`config.mk`:
```
export PLATFORM = asap7
export DESIGN_NAME = mem_data_reg_ctl
export DESIGN_NICKNAME = d
export VERILOG_FILES = /design/src/rtl/mem_data_pkg.sv /design/src/rtl/mdr_extract.sv /design/src/rtl/mem_data_reg_ctl.sv
export SDC_FILE = /design/constraint.sdc
export NUM_CORES = 1
export LEC_CHECK = 0
export BUFFER_PORTS_ARGS = -buffer_cell BUFx2_ASAP7_75t_R
export CAP_MARGIN = 20
export CORE_ASPECT_RATIO = 1.4
export CORE_MARGIN = 1.2
export CORE_UTILIZATION = 49
export CORNER = TC
export DETAILED_ROUTE_END_ITERATION = 8
export GPL_TIMING_DRIVEN = 0
export HOLD_SLACK_MARGIN = 5.0
export PLACE_DENSITY = 0.79
export SYNTH_ARGS = -nofsm -noshare
export SYNTH_HDL_FRONTEND = slang
export SYNTH_SLANG_ARGS = --single-unit
```
`constraint.sdc`:
```
# times in ps, capacitances in fF
create_clock -name clk -period 246 [get_ports clk]
set_input_delay 49.2 -clock clk [delete_from_list [all_inputs] [get_ports clk]]
set_output_delay 49.2 -clock clk [all_outputs]
set_load 2 [all_outputs]
```
`src/rtl/mem_data_pkg.sv`:
```
// Shared encodings and the access-legality rule for the memory data register.
package mem_data_pkg;

  typedef enum logic [1:0] {
    SZ_BYTE  = 2'b00,
    SZ_HALF  = 2'b01,
    SZ_WORD  = 2'b10,
    SZ_DWORD = 2'b11
  } size_e;

  typedef enum logic {
    ST_IDLE = 1'b0,
    ST_WAIT = 1'b1
  } state_e;

  // off is zero-extended to 3 bits by the caller, so one function serves both widths.
  function automatic logic f_is_legal(input logic [1:0] size, input logic [2:0] off,
                                      input int data_w);
    logic ok;
    case (size)
      SZ_BYTE: ok = 1'b1;
      SZ_HALF: ok = (off[0] == 1'b0);
      SZ_WORD: ok = (off[1:0] == 2'b00);
      default: ok = (data_w == 64) && (off == 3'b000);
    endcase
    return ok;
  endfunction

endpackage

```
`src/rtl/mdr_extract.sv`:
```
// Combinational field extraction: shift the addressed bytes down, mask to the
// access size, then sign- or zero-extend to the full data width.
module mdr_extract
  import mem_data_pkg::*;
#(
  parameter int DATA_W = 32
) (
  input  logic [1:0]                   size,
  input  logic                         sign_ext,
  input  logic [$clog2(DATA_W/8)-1:0]  addr_off,
  input  logic [DATA_W-1:0]            mem_rdata,
  output logic [DATA_W-1:0]            ext_data
);

  logic [DATA_W-1:0] shifted;
  logic [DATA_W-1:0] mask;
  logic [6:0]        nbits;
  logic              sign_bit;

  always_comb begin
    shifted  = mem_rdata >> {addr_off, 3'b000};
    nbits    = 7'd8 << size;
    // When nbits equals DATA_W the shift overflows to zero and the mask becomes all ones.
    mask     = (DATA_W'(1) << nbits) - DATA_W'(1);
    sign_bit = |(shifted & (mask ^ (mask >> 1)));
    ext_data = (shifted & mask) | ((sign_ext && sign_bit) ? ~mask : '0);
  end

endmodule

```
`src/rtl/mem_data_reg_ctl.sv`:
```
// Memory data register with a single read handshake per load, bounded wait,
// and size/offset extraction into mdr_q. LEGACY=1 restores the free-running MDR.
module mem_data_reg_ctl
  import mem_data_pkg::*;
#(
  parameter int DATA_W  = 32,
  parameter int TIMEOUT = 16,
  parameter int LEGACY  = 0
) (
  input  logic                         clk,
  input  logic                         rst_n,
  input  logic                         load_req,
  input  logic [1:0]                   size,
  input  logic                         sign_ext,
  input  logic [$clog2(DATA_W/8)-1:0]  addr_off,
  output logic                         mem_req,
  input  logic                         mem_ack,
  input  logic [DATA_W-1:0]            mem_rdata,
  output logic [DATA_W-1:0]            mdr_q,
  output logic                         busy,
  output logic                         done,
  output logic                         err_align,
  output logic                         err_tmo,
  output state_e                       state_dbg
);

  localparam int OFF_W = $clog2(DATA_W/8);
  localparam int CNT_W = $clog2(TIMEOUT);

  // Handshake: mem_req stays high for every WAIT cycle; the first cycle in which
  // mem_ack is sampled high while mem_req is high transfers mem_rdata and ends the request.

  state_e             state;
  logic [CNT_W-1:0]   cnt;
  logic [1:0]         lat_size;
  logic               lat_sign;
  logic [OFF_W-1:0]   lat_off;
  logic [DATA_W-1:0]  ext_data;
  logic [2:0]         off_ext;

  assign off_ext   = 3'(addr_off);
  assign state_dbg = state;

  mdr_extract #(.DATA_W(DATA_W)) u_extract (
    .size      (lat_size),
    .sign_ext  (lat_sign),
    .addr_off  (lat_off),
    .mem_rdata (mem_rdata),
    .ext_data  (ext_data)
  );

  always_ff @(posedge clk) begin
    if (!rst_n) begin
      state     <= ST_IDLE;
      cnt       <= '0;
      lat_size  <= '0;
      lat_sign  <= 1'b0;
      lat_off   <= '0;
      mdr_q     <= '0;
      mem_req   <= 1'b0;
      busy      <= 1'b0;
      done      <= 1'b0;
      err_align <= 1'b0;
      err_tmo   <= 1'b0;
    end else if (LEGACY != 0) begin
      state     <= ST_IDLE;
      mdr_q     <= mem_rdata;
      mem_req   <= 1'b0;
      busy      <= 1'b0;
      done      <= 1'b0;
      err_align <= 1'b0;
      err_tmo   <= 1'b0;
    end else begin
      done      <= 1'b0;
      err_align <= 1'b0;
      case (state)
        ST_IDLE: begin
          if (load_req) begin
            err_tmo <= 1'b0;
            if (f_is_legal(size, off_ext, DATA_W)) begin
              lat_size <= size;
              lat_sign <= sign_ext;
              lat_off  <= addr_off;
              cnt      <= '0;
              mem_req  <= 1'b1;
              busy     <= 1'b1;
              state    <= ST_WAIT;
            end else begin
              err_align <= 1'b1;
            end
          end
        end
        ST_WAIT: begin
          // An ack in the final allowed cycle still completes normally.
          if (mem_ack) begin
            mdr_q   <= ext_data;
            done    <= 1'b1;
            mem_req <= 1'b0;
            busy    <= 1'b0;
            state   <= ST_IDLE;
          end else if (cnt == CNT_W'(TIMEOUT - 1)) begin
            err_tmo <= 1'b1;
            mem_req <= 1'b0;
            busy    <= 1'b0;
            state   <= ST_IDLE;
          end else begin
            cnt <= cnt + 1'b1;
          end
        end
        default: state <= ST_IDLE;
      endcase
    end
  end

endmodule

```
## After elaboration in Yosys (flattened, before gate mapping)

Index checks and enable logic that the tools add are counted.

- Add/subtract/negate cells: 2
- $mul: 0
- Div/mod/pow operators: 0
- Magnitude comparators: 0
- Equality and inequality tests: 9
- Shift operators: 3
- Multiplexer cells: 26
- Bitwise gates (word level): 9
- Reduce and logical (&&, ||, !) cells: 11

Operators with widths:

| kind | number |
|---|---|
| $and A32 B32 Y32 | 2 |
| $mux W32 | 1 |
| $not A32 Y32 | 1 |
| $or A32 B32 Y32 | 1 |
| $reduce_or A32 Y1 | 1 |
| $shl A1 B7 Y32 const A | 1 |
| $shr A32 B5 Y32 | 1 |
| $sub A32 B2 Y32 const B | 1 |
| $xor A32 B31 Y32 | 1 |
| $mux W1 | 16 |
| $mux W4 | 4 |
| $reduce_and A3 Y1 | 3 |
| $ne A2 B2 Y1 const B | 4 |
| $pmux W4 S2 | 1 |
| $shl A4 B2 Y7 const A | 1 |
| $pmux W1 S2 | 3 |
| $add A4 B1 Y4 const B | 1 |
| $eq A4 B4 Y1 const B | 1 |
| $logic_not A2 Y1 | 2 |
| $not A1 Y1 | 4 |
| $reduce_and A2 Y1 | 2 |
| $reduce_and A4 Y1 | 1 |
| $ne A3 B2 Y1 const B | 1 |
| $pmux W1 S3 | 1 |
| 5 further kinds | 5 |

- Register bits after elaboration: 46
- Latch bits: 0
- Memory bits (writable): 0
- ROM bits: 0
- Bits of input ports: 41
- Output and inout port bits: 38
- Memories: 0

## Depth between registers and ports, before layout

- Depth in word-level cells: 9
- Mapped depth: 7
- Depth with buffers taken out: 5

## By module

A second synthesis with hierarchy kept.

- Cell total of the unflattened synthesis: 336
- Area total of the unflattened synthesis: 40.095 µm²

Modules (own cells, without submodules):

| module | times used | cells an instance | area each (µm²) |
|---|---|---|---|
| mem_data_reg_ctl | 1 | 215 | 27.775 |
| mdr_extract | 1 | 121 | 12.320 |

## Worst setup path after synthesis

OpenSTA, ideal clock, no wires.

- Path type: reg2reg
- Start: register lat_off[0]
- End: register mdr_q[17]
- Library setup time: 20.3 ps
- Arrival time: 247.5 ps
- Data required time: 225.7 ps
- Setup slack: -21.8 ps
- Stages on the path, launching flop included: 8
- Period minus slack after synthesis: 267.8 ps
- Cell sequence: DFFHQNx1 > BUFx6f > OA211x2 > OR4x1 > OA211x2 > BUFx6f > BUFx12f > AOI221x1

- Longest elaborated chain between the ends: 6
- Elaborated cells on any way between the ends: 7
- Those cells by class: shift: 1; mux: 1; bitwise: 3; reduce/logical: 2

Ends and longest elaborated chain:

| element | line | RTL |
|---|---|---|
| start, declared | mem_data_reg_ctl.sv:37 | `logic [OFF_W-1:0] lat_off;` |
| start signal, assigned | mem_data_reg_ctl.sv:83 | `lat_off <= addr_off;` |
| $shr A32 B5 Y32 (*) | mdr_extract.sv:21 | `shifted = mem_rdata >> {addr_off, 3'b000};` |
| $and A32 B32 Y32 | mdr_extract.sv:25 | `sign_bit = \|(shifted & (mask ^ (mask >> 1)));` |
| $reduce_or A32 Y1 | mdr_extract.sv:25 |  |
| $logic_and A1 B1 Y1 | mdr_extract.sv:26 | `ext_data = (shifted & mask) \| ((sign_ext && sign_bit) ? ~mask : '0);` |
| $mux W32 | mdr_extract.sv:26 |  |
| $or A32 B32 Y32 (*) | mdr_extract.sv:26 |  |
| end signal, assigned | mem_data_reg_ctl.sv:67 | `mdr_q <= mem_rdata;` |
| end signal, assigned | mem_data_reg_ctl.sv:96 | `mdr_q <= ext_data;` |
| end, declared | mem_data_reg_ctl.sv:19 | `output logic [DATA_W-1:0] mdr_q,` |

Every way passes the cells marked *; elsewhere a longest branch is shown, timed or not.
A chain may end at the register's enable or synchronous reset.

## Worst setup path in the final report

- Start: register lat_off[0]
- End: register mdr_q[29]

The elaborated chain is that of the path after synthesis.

==> results.md <==
- Final setup violation count: 30
- # diodes: 0
- Crit-path slowest cell: DFFHQNx1
- Compound-Gate Fraction of Synth Area: 33.11%
- Fill count: around 400
- Largest net degree at the start of global routing: 16
- Worst Hold Launch: mem_ack
- Cells after Synth: around 300
- Inst Count DP: between 400 and 500
- Wire per inst: between 1.5 and 2 um
- First-pass GRT wire length: 1371 um
- DRC viols: 0
- RSZ-0062 raised after global routing: yes
- Slew @ Worst Pin: roughly 100 ps
- Die area: ~130 um2
- Post-synthesis simple-gate area fraction: 20.28%
- XOR/XNOR share of the synthesized area: 0.4241%
- Data required, critical path: 287 ps
- DR iter-0 viols: 40
- DP HPWL: slightly below 700 um
- Seq cells post-synth: between 40 and 50
- Max Freq: approximately 3600 MHz
- Area of the multi-input gates: a little over 20 um2
- Core footprint: between 70 and 80 um2
- Nets: between 400 and 500
- Layout Cells excl Fill: slightly below 500
- Final Cell Area: approximately 50 um2
- Vias per cell: approximately 6.2
- Clk sinks: 46
- Tmin final: around 280 ps
- Setup TNS: -631.5 ps
- Critical path arrival: 320 ps
- GRT Util Overall: just over 8%
- CTS tree: done
- Hold Slack: between 8 and 9 ps
- Reg-to-reg endpoint: mdr_q[29]
- Final antenna-violating net count: 0
- Pwr Density: ~12000 nW/um2
- Syn_nets: between 300 and 400
- R2R depth: 6
- Buffer depth of the longest clock path: 2
- Vias in the first global route: between 3k and 4k
- DRT Wirelength: 854 um
- Clock skew: ~6.7 ps
- Hold Crit Class: in -> reg
- Slew margin rel.: 67.97%
- Most common cell after layout, fill and taps aside: BUFx2
- Worst skew pair latency: 58 ps
- Share of cells above drive strength 1: 52.31%
- Average cell area after synthesis: 0.1232 um2
- Pleak: 46.68 nW
- Hold path endpoint: done
- Final-report hold violation count: 0
- Worst vdd ir: around 3800 uV
- Starting Density: 51.55%
- CP Launch Type: register
- Post-Syn Area: about 38 um2
- Failing checks: setup timing
- Register area: 13.41 um2
- Crit Path Class: reg -> reg
- Dpl cell area: roughly 46 um2
- H-tree lvl count: 2
- Syn. warnings: 1
- TritonCTS buffer count: 5
- P&R area growth vs syn: 29.49%
- Die Y: 12.80 um
- Cell Rows: 37
- CTS Root Cell: BUFx2
- CP endpoint kind: register
- WHS Path Cells: 2
- Most frequent cells in the layout: BUFx2 (97), INVx1 (46), DFFHQNx1 (46), AND2x2 (35), AO21x1 (32)
- Overflow after GRT: 0
- Reg2reg setup slack: -32 ps
- Max cap viols: 0
- Slew Viols, Final: 0
- Die width: about 9.8 um
- Vias: 3022
- Worst reg2reg startpoint: lat_off[0]
- Max FO, Critical Path: 5
- Pre-CTS setup slack: -34.26 ps
- Clk slew on worst S/H paths: around 47 ps
- Setup WS post-layout: -32.23 ps
- Largest family of logic cells by synthesized area: compound AO/OA/AOI/OAI gates
- Adder-Cell Fraction of Synth Area: 0%
- IO Count: 79
- DR pass1 iterations: 4
- Number of port buffers: 77
- Final Cycle Share: 113.1%
- Status: finished, violations left
- Seq/Total Area, Yosys: 35.47%
- Routability cong.: between 0.5 and 0.6
- CP peak stage delay: just over 70 ps
- Distinct cells, synth: 24
- CP Cell Sequence: BUFx6f > OA211x2 > OR4x1 > OA211x2 > BUFx6f > AOI221x1
## where the power goes
| group | switching (W) | internal [W] |
|---|---|---|
| combinational | 0.0000683 | 0.0000747 |
| sequential | 0.00000630 | 0.000234 |
| clock | 0.0000773 | 0.000103 |
## synthesized netlist by cell type
cell | number | area, um2
BUFx3 | 1 | 0.08748
OR4x1 | 3 | 0.3062
AND4x1 | 2 | 0.2041
DFFHQNx1 | 46 | 13.41
AND3x1 | 7 | 0.6124
AND2x2 | 35 | 3.062
BUFx6f | 3 | 0.4374
OAI21x1 | 1 | 0.1166
NAND3x1 | 1 | 0.1604
AOI211x1 | 1 | 0.1750
NOR2x1 | 2 | 0.1750
OA21x2 | 26 | 2.654
XNOR2x2 | 1 | 0.1604
NAND2x1 | 28 | 2.449
OR2x2 | 8 | 0.6998
AOI21x1 | 4 | 0.4666
AOI221x1 | 16 | 3.266
BUFx12f | 1 | 0.2624
OAI22x1 | 2 | 0.2916
OA211x2 | 15 | 1.750
INVx1 | 48 | 2.100
AO22x1 | 7 | 0.9185
AO21x1 | 33 | 2.887
BUFx2 | 16 | 1.166
## sequential cells by signal, indices dropped and copies added, names as in the netlist
register   count
err_tmo        1
busy           1
state_dbg      1
done           1
lat_off        2
err_align      1
mdr_q         32
cnt            4
lat_sign       1
lat_size       2
## kinds of logic (layout without fill, tap and decap cells)
| kind of cell | Yosys count | in the layout |
|---|---|---|
| XOR/XNOR | 1 | 1 |
| buffers and inverters | 69 | 173 |
| AND/OR/NAND/NOR | 86 | 86 |
| flip-flops | 46 | 46 |
| AO/OA/AOI/OAI | 105 | 105 |
## repair_timing
item / CTS / global route
pin swaps: 3 / 7
setup buffers: 9 / 9
endpoints found under the setup margin: 25 / 32
cloned: 1 / 0
resized for setup: 11 / 2
hold buffers: 0 / 1
hold endpoints to repair: 0 / 1
## how the worst max path moves through the flow
stage,from,to,cells after the start
after floorplan,lat_off[0],mdr_q[17],7
after global placement,lat_off[1],mdr_q[28],7
after detailed placement,lat_off[1],mdr_q[28],7
after CTS,lat_off[0],mdr_q[29],7
after global routing,lat_off[1],mdr_q[24],7
final,lat_off[0],mdr_q[29],6
## cell type report
type                            count  share of cell area (%)
Sequential cell                    46                   27.39
Clock buffer                        7                   2.531
Tap cell                           74                   4.406
Timing Repair Buffer               97                   15.36
Buffer                             20                   3.989
Inverter                           48                   4.347
Multi-Input combinational cell    192                   41.83
Clock inverter                      1                  0.1489
## through the flow
stage          utilization [%]   power, W
2_1_floorplan                -  0.0003437
3_3_place_gp             62.16  0.0003766
6_report                 66.75  0.0005634
5_1_grt                  66.75  0.0005758
3_5_place_dp             62.16  0.0003775
4_1_cts                  65.74  0.0005581
## worst max-delay path, delay by kind of cell, from the launching register on
kind | cells | cell delay, ps
AO/OA/AOI/OAI | 3 | 98
AND/OR/NAND/NOR | 1 | 35
buffers and inverters | 2 | 55
flip-flops | 1 | 71
## layer usage
metal / track usage (%) / wire [um]
M5: 2.753 / 40
M6: 0 / 0
M4: 3.089 / 75
M7: 0 / 0
M3: 18.29 / 433
M2: 16.02 / 305
(Power assumes the default switching activity.)
